$ cat config.mk
export PLATFORM = asap7
export DESIGN_NAME = mem_initiator_flat
export DESIGN_NICKNAME = d
export VERILOG_FILES = /design/src/rtl/mem_initiator_pkg.sv /design/src/rtl/mem_initiator_if.sv /design/src/rtl/mem_initiator.sv /design/src/flat_wrapper.sv
export SDC_FILE = /design/constraint.sdc
export NUM_CORES = 1
export LEC_CHECK = 0
export BUFFER_PORTS_ARGS = -buffer_cell BUFx2_ASAP7_75t_R
export CORE_ASPECT_RATIO = 1.2
export CORE_UTILIZATION = 45
export CORNER = WC
export DETAILED_ROUTE_END_ITERATION = 10
export PLACE_DENSITY = 0.82
export SYNTH_ARGS = -nofsm -noshare
export SYNTH_HDL_FRONTEND = slang
export SYNTH_SLANG_ARGS = --single-unit
$ cat constraint.sdc
# times in ps, capacitances in fF
create_clock -name clk -period 630 [get_ports clk]
set_clock_uncertainty 15 [all_clocks]
set_input_delay 126 -clock clk [delete_from_list [all_inputs] [get_ports clk]]
set_output_delay 126 -clock clk [all_outputs]
set_load 5 [all_outputs]
$ cat src/rtl/mem_initiator_pkg.sv
// Shared types and defaults for the mem_initiator register-file bus initiator.
// Default address, data and length widths plus the read-latency ceiling.
package mem_initiator_pkg;

    localparam int DEF_ADDR_W = 8;
    localparam int DEF_DATA_W = 8;
    localparam int DEF_LEN_W  = 4;
    localparam int RD_LAT_MAX = 7;
    localparam int LAT_W      = 3;

    typedef enum logic [1:0] {
        IDLE,
        WR_BEAT,
        RD_ISSUE,
        RD_RESP
    } state_t;

endpackage

$ cat src/rtl/mem_initiator_if.sv
// Command, write-beat and read-response handshakes of mem_initiator.
// master = command producer, slave = mem_initiator.
interface mem_initiator_if
    import mem_initiator_pkg::*;
#(
    parameter int ADDR_W = DEF_ADDR_W,
    parameter int DATA_W = DEF_DATA_W,
    parameter int LEN_W  = DEF_LEN_W
);

    logic              cmd_valid;
    logic              cmd_ready;
    logic              cmd_write;
    logic [ADDR_W-1:0] cmd_addr;
    logic [LEN_W-1:0]  cmd_len;

    logic              wr_valid;
    logic              wr_ready;
    logic [DATA_W-1:0] wr_data;

    logic              rd_valid;
    logic              rd_ready;
    logic [DATA_W-1:0] rd_data;
    logic              rd_last;

    modport master (
        output cmd_valid, cmd_write, cmd_addr, cmd_len,
        output wr_valid, wr_data,
        output rd_ready,
        input  cmd_ready, wr_ready,
        input  rd_valid, rd_data, rd_last
    );

    modport slave (
        input  cmd_valid, cmd_write, cmd_addr, cmd_len,
        input  wr_valid, wr_data,
        input  rd_ready,
        output cmd_ready, wr_ready,
        output rd_valid, rd_data, rd_last
    );

endinterface

$ cat src/rtl/mem_initiator.sv
// Bus initiator sequencing the 8-bit register-file memory pins.
// MEM_INITIATOR_BURST_EN enables multi-beat bursts with address auto-increment.
module mem_initiator
    import mem_initiator_pkg::*;
#(
    parameter int ADDR_W = DEF_ADDR_W,
    parameter int DATA_W = DEF_DATA_W,
    parameter int LEN_W  = DEF_LEN_W,
    parameter int RD_LAT = 1
) (
    input  logic              clk,
    input  logic              rst_n,
    mem_initiator_if.slave    bus,
    output logic              busy,
    output logic [ADDR_W-1:0] mem_address,
    output logic [DATA_W-1:0] mem_data_in,
    output logic              mem_read_write,
    output logic              mem_chip_en,
    input  logic [DATA_W-1:0] mem_data_out
);

    state_t            state_q, state_d;
    logic [ADDR_W-1:0] addr_q, addr_d;
    logic [LAT_W-1:0]  lat_q, lat_d;
    logic [DATA_W-1:0] rd_data_q, rd_data_d;
    logic              cmd_ready_q, cmd_ready_d;
    logic [ADDR_W-1:0] maddr_q, maddr_d;
    logic [DATA_W-1:0] mdin_q, mdin_d;
    logic              ce_q, ce_d;
    logic              rw_q, rw_d;
    logic              last;

`ifdef MEM_INITIATOR_BURST_EN
    logic [LEN_W-1:0]  cnt_q, cnt_d;
    logic              rd_last_q, rd_last_d;

    assign last = (cnt_q == '0);
`else
    logic              unused_len;

    assign unused_len = ^bus.cmd_len;
    assign last       = 1'b1;
`endif

    always_comb begin
        state_d     = state_q;
        addr_d      = addr_q;
        lat_d       = lat_q;
        rd_data_d   = rd_data_q;
        maddr_d     = maddr_q;
        mdin_d      = mdin_q;
        rw_d        = rw_q;
        ce_d        = 1'b0;
`ifdef MEM_INITIATOR_BURST_EN
        cnt_d       = cnt_q;
        rd_last_d   = rd_last_q;
`endif
        unique case (state_q)
            IDLE: begin
                if (bus.cmd_valid && cmd_ready_q) begin
                    addr_d = bus.cmd_addr;
`ifdef MEM_INITIATOR_BURST_EN
                    cnt_d  = bus.cmd_len;
`endif
                    if (bus.cmd_write) begin
                        state_d = WR_BEAT;
                    end else begin
                        state_d = RD_ISSUE;
                        ce_d    = 1'b1;
                        rw_d    = 1'b0;
                        maddr_d = bus.cmd_addr;
                        lat_d   = '0;
                    end
                end
            end
            WR_BEAT: begin
                if (bus.wr_valid) begin
                    ce_d    = 1'b1;
                    rw_d    = 1'b1;
                    maddr_d = addr_q;
                    mdin_d  = bus.wr_data;
`ifdef MEM_INITIATOR_BURST_EN
                    addr_d  = addr_q + ADDR_W'(1);
                    cnt_d   = cnt_q - LEN_W'(1);
`endif
                    if (last) state_d = IDLE;
                end
            end
            RD_ISSUE: begin
                // Strobe drops on the edge that samples the memory output.
                if (lat_q == LAT_W'(RD_LAT - 1)) begin
                    rd_data_d = mem_data_out;
`ifdef MEM_INITIATOR_BURST_EN
                    rd_last_d = last;
`endif
                    state_d   = RD_RESP;
                end else begin
                    ce_d  = 1'b1;
                    lat_d = lat_q + LAT_W'(1);
                end
            end
            RD_RESP: begin
                if (bus.rd_ready) begin
                    if (last) begin
                        state_d = IDLE;
                    end else begin
`ifdef MEM_INITIATOR_BURST_EN
                        addr_d  = addr_q + ADDR_W'(1);
                        cnt_d   = cnt_q - LEN_W'(1);
`endif
                        state_d = RD_ISSUE;
                        ce_d    = 1'b1;
                        rw_d    = 1'b0;
                        maddr_d = addr_d;
                        lat_d   = '0;
                    end
                end
            end
            default: state_d = IDLE;
        endcase
        cmd_ready_d = (state_d == IDLE);
    end

    always_ff @(posedge clk or negedge rst_n) begin
        if (!rst_n) begin
            state_q     <= IDLE;
            addr_q      <= '0;
            lat_q       <= '0;
            rd_data_q   <= '0;
            cmd_ready_q <= 1'b0;
            maddr_q     <= '0;
            mdin_q      <= '0;
            ce_q        <= 1'b0;
            rw_q        <= 1'b0;
        end else begin
            state_q     <= state_d;
            addr_q      <= addr_d;
            lat_q       <= lat_d;
            rd_data_q   <= rd_data_d;
            cmd_ready_q <= cmd_ready_d;
            maddr_q     <= maddr_d;
            mdin_q      <= mdin_d;
            ce_q        <= ce_d;
            rw_q        <= rw_d;
        end
    end

`ifdef MEM_INITIATOR_BURST_EN
    always_ff @(posedge clk or negedge rst_n) begin
        if (!rst_n) begin
            cnt_q     <= '0;
            rd_last_q <= 1'b0;
        end else begin
            cnt_q     <= cnt_d;
            rd_last_q <= rd_last_d;
        end
    end

    assign bus.rd_last = rd_last_q;
`else
    assign bus.rd_last = 1'b1;
`endif

    assign bus.cmd_ready  = cmd_ready_q;
    assign bus.wr_ready   = (state_q == WR_BEAT);
    assign bus.rd_valid   = (state_q == RD_RESP);
    assign bus.rd_data    = rd_data_q;
    assign busy           = (state_q != IDLE);
    assign mem_address    = maddr_q;
    assign mem_data_in    = mdin_q;
    assign mem_read_write = rw_q;
    assign mem_chip_en    = ce_q;

endmodule

$ cat src/flat_wrapper.sv
// flat-port wrapper written by rule: the top's interface ports become plain ports
module mem_initiator_flat import mem_initiator_pkg::*;
#(
    parameter int ADDR_W = DEF_ADDR_W,
    parameter int DATA_W = DEF_DATA_W,
    parameter int LEN_W  = DEF_LEN_W,
    parameter int RD_LAT = 1
)
  (clk, rst_n, busy, mem_address, mem_data_in, mem_read_write, mem_chip_en, mem_data_out, bus_cmd_valid, bus_cmd_write, bus_cmd_addr, bus_cmd_len, bus_wr_valid, bus_wr_data, bus_rd_ready, bus_cmd_ready, bus_wr_ready, bus_rd_valid, bus_rd_data, bus_rd_last);
  mem_initiator_if #(.ADDR_W(ADDR_W), .DATA_W(DATA_W), .LEN_W(LEN_W)) bus_i ();
  input  logic clk;
  input  logic rst_n;
  output logic busy;
  output logic [ADDR_W-1:0] mem_address;
  output logic [DATA_W-1:0] mem_data_in;
  output logic mem_read_write;
  output logic mem_chip_en;
  input  logic [DATA_W-1:0] mem_data_out;
  input wire logic [$bits(bus_i.cmd_valid)-1:0] bus_cmd_valid;
  input wire logic [$bits(bus_i.cmd_write)-1:0] bus_cmd_write;
  input wire logic [$bits(bus_i.cmd_addr)-1:0] bus_cmd_addr;
  input wire logic [$bits(bus_i.cmd_len)-1:0] bus_cmd_len;
  input wire logic [$bits(bus_i.wr_valid)-1:0] bus_wr_valid;
  input wire logic [$bits(bus_i.wr_data)-1:0] bus_wr_data;
  input wire logic [$bits(bus_i.rd_ready)-1:0] bus_rd_ready;
  output wire logic [$bits(bus_i.cmd_ready)-1:0] bus_cmd_ready;
  output wire logic [$bits(bus_i.wr_ready)-1:0] bus_wr_ready;
  output wire logic [$bits(bus_i.rd_valid)-1:0] bus_rd_valid;
  output wire logic [$bits(bus_i.rd_data)-1:0] bus_rd_data;
  output wire logic [$bits(bus_i.rd_last)-1:0] bus_rd_last;
  assign bus_i.cmd_valid = bus_cmd_valid;
  assign bus_i.cmd_write = bus_cmd_write;
  assign bus_i.cmd_addr = bus_cmd_addr;
  assign bus_i.cmd_len = bus_cmd_len;
  assign bus_i.wr_valid = bus_wr_valid;
  assign bus_i.wr_data = bus_wr_data;
  assign bus_i.rd_ready = bus_rd_ready;
  assign bus_cmd_ready = bus_i.cmd_ready;
  assign bus_wr_ready = bus_i.wr_ready;
  assign bus_rd_valid = bus_i.rd_valid;
  assign bus_rd_data = bus_i.rd_data;
  assign bus_rd_last = bus_i.rd_last;
  mem_initiator #(.ADDR_W(ADDR_W), .DATA_W(DATA_W), .LEN_W(LEN_W), .RD_LAT(RD_LAT)) u_core (.clk(clk), .rst_n(rst_n), .bus(bus_i), .busy(busy), .mem_address(mem_address), .mem_data_in(mem_data_in), .mem_read_write(mem_read_write), .mem_chip_en(mem_chip_en), .mem_data_out(mem_data_out));
endmodule
==> results.md, run 1 <==
- GR Util M4: 2.17%
- Crit path max fanout: 14
- Cells after Synth: 209
- Final period util: 89.7%
- Cell taking the most area after synthesis: DFFASRHQNx1
- DRC violations left: 0
- Nature of the critical path endpoint: primary output
- Vias: 2005
- Busiest grt layer: M3
- Top Ports: 65
- Die area: 103 µm²
- Final #Nets: 337
- Placed cell areas: 36.0 µm²
- # hold bufs at CTS: 0
- Antenna Nets Post-Route: 0
- Max Slew Vio Count: 0
- Area contributors post-synth: DFFASRHQNx1, AO21x1, NOR2x1
- Post-CTS Resized: 0
- Inserted Diodes: 0
- Avg Vias per Cell: 5.45
- Remaining global-route overflow: 0
- Maxcap violations: 0
- Yosys top cell area share: 50.9%
- Final setup TNS: 0 ps
- WL/cell: 1.38 µm
- Min Tclk post-route: 565 ps
- Drt total wl: 506 µm
- Core ar.: 63.9 µm²
- Ys async rst share: 100%
- M3 GRT Util: 13.0%
- Rel. slew slack: 17.4%
- Routability congestion estimate: 0.518
- Leak pwr: 0.322 µW
- CTS tree: built
- Post-detail-place hpwl: 393 µm
- Hold Path Class: in -> reg
- Post-synthesis instance area: 29.8 µm²
- Synth cell count leaders: INVx1, DFFASRHQNx1, AO21x1
- CP Class: reg -> out
- Critical Path RT: 489 ps
- Fmax: 1770 MHz
- Total Routing Usage GR: 6.31%
- Vias in the first global route: 2008
- Power Density: 8670 mW/mm²
- Fraction of layout cells with a size suffix above 1: 31.3%
- Dominant synthesized flop cell: DFFASRHQNx1
- GRT M2 Usage: 12.2%
- Clk buf depth: 2
- Crit start category: flip-flop
- First-pass GRT wire length: 853 µm
- Buffers added on ports: 59
- VDD IR max: 0.00175 V
- Worst Max-Slew Pin Slew: 264 ps
- # clock sinks: 40
- Post-synthesis sequential area ratio: 50.9%
- H-tree depth: 2
- Fin. Hold Viols: 0
- Area growth from synthesis to layout: 23.4%
- Most frequent cell after synthesis: INVx1
- Clock transition at path regs: 56 ps
- Register-to-register setup slack: 135 ps
- TritonCTS Buffers: 5
- Setup repair bufs after CTS: 0
- RSZ-0062 raised after global routing: false
- Synthesized flop and latch total: 40
- Synth Warn #: 1
- Distinct cell type count after synthesis: 28
- Finished Cell Area: 36.8 µm²
- Die X: 9.43 µm
- CP arrival: 424 ps
- Die height: 10.9 µm
- Rows: 32
- Root buffer cell: BUFx2
- Final setup fails: 0
- Worst skew pair latency: 79 ps
- Drt first pass iters: 2
- Largest net degree at the start of global routing: 41
- Syn_area_per_cell: 0.143 µm²
- Starting density of the core: 46.6%
- Outcome: completed
- DRT iter0 DRCs: 68
cells by family after synthesis:
group                  after synthesis  synth area share [%]
flip-flops                          40                  50.9
buffers and inverters               57                  12.3
AO/OA/AOI/OAI                       68                  23.4
other                                1                 0.147
AND/OR/NAND/NOR                     43                  13.2
critical path, stage by stage (launching register included):
cell	delay (ps)
DFFASRHQNx1	167
NAND2x1	104
BUFx2	70
flip-flops by register name, summed over array words and instances (netlist names):
name,count
u_core.addr_q,8
u_core.bus.rd_data,8
u_core.mem_address,8
u_core.mem_data_in,8
u_core.lat_q,3
u_core.state_q,2
u_core.bus.cmd_ready,1
u_core.mem_chip_en,1
u_core.mem_read_write,1
final timing paths:
check                                       from               endpoint  depth (start not counted)
setup / recovery               u_core.state_q[0]                   busy                          2
hold / removal                   mem_data_out[1]  u_core.bus.rd_data[1]                          2
setup reg to reg               u_core.state_q[0]  u_core.mem_data_in[6]                          3
hold reg to reg            u_core.mem_address[2]  u_core.mem_address[2]                          1
max in group asynchronous                  rst_n  u_core.mem_address[6]                          1
min in group asynchronous                  rst_n  u_core.bus.rd_data[5]                          1
where the power goes:
part	internal (µW)	total, µW	switching [µW]
clock	13.3	31.7	18.4
sequential	96.6	119	21.8
combinational	72.1	168	96.1
total	182	319	136
cell type report:
cell class              count  area [µm²]
clock buffers               7       0.642
clock inverters             1      0.0729
fillers                   372        27.2
inverters                  44        1.94
multi-input cells         111        10.9
flip-flops and latches     40        15.2
well taps                  64        1.87
tie cells                  41        1.79
repair buffers             60        4.37
metrics by stage:
stage | std cells | setup WS, ps | hold slack [ps] | total power (µW) | utilization (%)
finish | 368 | 65.2 | 50.8 | 319 | 57.5
global route | 368 | 44.9 | 45.3 | 331 | 57.5
CTS | 368 | 65.9 | 49.7 | 321 | 57.5
detailed placement | 360 | 146 | 69.6 | 290 | 56.4
global placement | 360 | 148 | 68.8 | 287 | 56.4
floorplan | 249 | 243 | 65.4 | 265 | -
per-layer routing:
metal  part of all wire [%]  routed length, µm
M2                       34                174
M3                       50                251
M4                      8.5                 43
M5                      7.1                 36
M6                        0                  0
M7                        0                  0
placed cells by master, fill, tap and decap left out, drive strengths merged, types with 6 or more instances in the layout:
| cell | n |
|---|---|
| AOI21 | 8 |
| INV | 45 |
| DFFASRHQN | 40 |
| NAND2 | 6 |
| OA21 | 11 |
| AO21 | 34 |
| TIEHI | 41 |
| BUF | 67 |
| NOR2 | 23 |
| OA211 | 8 |
Note: power is estimated with default switching activity, not from simulation.
==> run 2: changes to the inputs <==
==> constraint.sdc (replaced) <==
# times in ps, capacitances in fF
create_clock -name clk -period 610 [get_ports clk]
set_clock_uncertainty 15 [all_clocks]
set_input_delay 122 -clock clk [delete_from_list [all_inputs] [get_ports clk]]
set_output_delay 122 -clock clk [all_outputs]
set_load 5 [all_outputs]
==> run 2 against run 1 <==
First-iteration DRC count increased by 1.5%. Clock power rose by 4%. Combinational power is 4% higher. Highest routed layer unchanged. Routed wire length shrank 1.6%. Worst hold slack got worse by 4.8 ps.
==> results.md, run 2 (synthesis gave the netlist of run 1 again) <==
- Hold Path Class: in -> reg
- Min Hold Slack: 46.0 ps (-4.77 ps)
- Final #Nets: 337 (unchanged)
- Top Ports: 65 (unchanged)
- FF-to-FF Start: u_core.state_q[0]
- Die X: 9.43 µm (unchanged)
- TritonCTS Buffers: 5 (unchanged)
- Drt total wl: 498 µm (-1.6%)
- Crit path cell chain: NAND2x1 -> BUFx2
- Avg Vias per Cell: 5.47 (+0.45%)
- Crit start category: flip-flop
- Min Tclk post-route: 557 ps
- Clk buf depth: 2 (unchanged)
- Final period util: 91.3%
- Setup repair bufs after CTS: 0 (unchanged)
- Outcome: completed
- CTS tree: built
- Antenna Nets Post-Route: 0 (unchanged)
- Area growth from synthesis to layout: 23.4% (about the same)
- Largest net degree at the start of global routing: 41 (unchanged)
- Vias in the first global route: 2006 (-0.10%)
- Clock transition at path regs: 59 ps (+3 ps)
- Remaining global-route overflow: 0 (unchanged)
- Critical Path RT: 473 ps (-16 ps)
- Rel. slew slack: 19.0% (+1.6 points)
- Fmax: 1800 MHz
- Final setup TNS: 0 ps (unchanged)
- WHS Path Cells: 2 (unchanged)
- CP Class: reg -> out
- DRT iter0 DRCs: 69 (+1.5%)
- Die area: 103 µm² (unchanged)
- Vias: 2014 (+0.45%)
- Placed cell areas: 36.0 µm² (unchanged)
- Core ar.: 63.9 µm² (unchanged)
- Worst Max-Slew Pin Slew: 259 ps (-5.28 ps)
- Total Routing Usage GR: 6.11% (-0.20 points)
- PnR worst setup slack: 53.2 ps (-11.9 ps)
- Crit path max fanout: 14 (unchanged)
- Post-detail-place hpwl: 397 µm (+1.0%)
- Worst r2r dst: u_core.mem_data_in[6]
- Worst skew pair latency: 80 ps (+2 ps)
- CP arrival: 420 ps (-4 ps)
- RSZ-0062 raised after global routing: false
- Worst R2R Path Depth: 3 (unchanged)
- Most frequent cells in the layout: BUFx2, INVx1, TIEHIx1, DFFASRHQNx1, AO21x1
- Root buffer cell: BUFx2
- Worst path max stage delay: 166 ps (about the same)
- Register-to-register setup slack: 111 ps (-24 ps)
- Leak pwr: 0.322 µW (+0.15%)
- Power Density: 8950 mW/mm² (+3.3%)
- Maxcap violations: 0 (unchanged)
- Rows: 32 (unchanged)
- Die height: 10.9 µm (unchanged)
- Final setup fails: 0 (unchanged)
- H-tree depth: 2 (unchanged)
- Nature of the critical path endpoint: primary output
- Fraction of layout cells with a size suffix above 1: 31.3% (unchanged)
- Buffers added on ports: 59 (unchanged)
- Dpl ws: 122 ps (-24.2 ps)
- Fin. Hold Viols: 0 (unchanged)
- VDD IR max: 0.00178 V (+1.8%)
- Post-CTS Resized: 0 (unchanged)
- Hold path endpoint: u_core.bus.rd_data[1]
- Routability congestion estimate: 0.505 (-2.5%)
- Inserted Diodes: 0 (unchanged)
- WL/cell: 1.35 µm (-1.6%)
- Total power: 329 µW (+3.3%)
- Drt first pass iters: 2 (unchanged)
- Finished Cell Area: 36.8 µm² (about the same)
- CP max stage cell: DFFASRHQNx1
- Starting density of the core: 46.6% (unchanged)
- DRC violations left: 0 (unchanged)
- First-pass GRT wire length: 837 µm (-1.9%)
- # hold bufs at CTS: 0 (unchanged)
- Min-delay src: mem_data_out[1]
- # clock sinks: 40 (unchanged)
- Max Slew Vio Count: 0 (unchanged)
- Commonest non-fill, non-tap cell in the layout: BUFx2
-- run 2: through the flow --
step	cells	utilization, %
2_1_floorplan	249	-
3_3_place_gp	360	56.4
3_5_place_dp	360	56.4
4_1_cts	368	57.5
5_1_grt	368	57.5
6_report	368	57.5
-- run 2: power breakdown --
| part | total (µW) | internal [µW] | switching, µW |
|---|---|---|---|
| Combinational | 174 | 74.5 | 99.5 |
| Clock | 33.1 | 13.2 | 19.9 |
| Sequential | 122 | 99.8 | 21.9 |
-- run 2: cell type report --
type / instances / area, µm²
fillers: 356 / 27.1
flip-flops and latches: 40 / 15.2
multi-input cells: 111 / 10.9
repair buffers: 60 / 4.37
inverters: 44 / 1.94
well taps: 64 / 1.87
tie cells: 41 / 1.79
clock buffers: 6 / 0.569
clock inverters: 2 / 0.160
-- run 2: worst max-delay path by stage --
stage	slack (ps)	depth (start not counted)	from	end
finish	53	2	u_core.state_q[0]	busy
global route	29	2	u_core.state_q[0]	busy
CTS	47	2	u_core.state_q[0]	busy
detailed placement	122	3	u_core.state_q[0]	u_core.mem_data_in[6]
global placement	129	3	u_core.state_q[0]	u_core.mem_data_in[6]
floorplan	227	4	u_core.state_q[1]	bus_wr_ready
-- run 2: layer usage --
layer	vias to the layer above	routed length (µm)	GRT usage [%]
M2	1060	165	12.1
M7	-	0	0
M1	810	-	-
M3	104	240	12.2
M6	0	0	0
M4	40	54	2.13
M5	0	38	3.61
-- run 2: worst max-delay path: cells and delay by family (launching register included) --
family                 cells  cell delay [ps]
AND/OR/NAND/NOR            1              100
flip-flops                 1              166
buffers and inverters      1               69
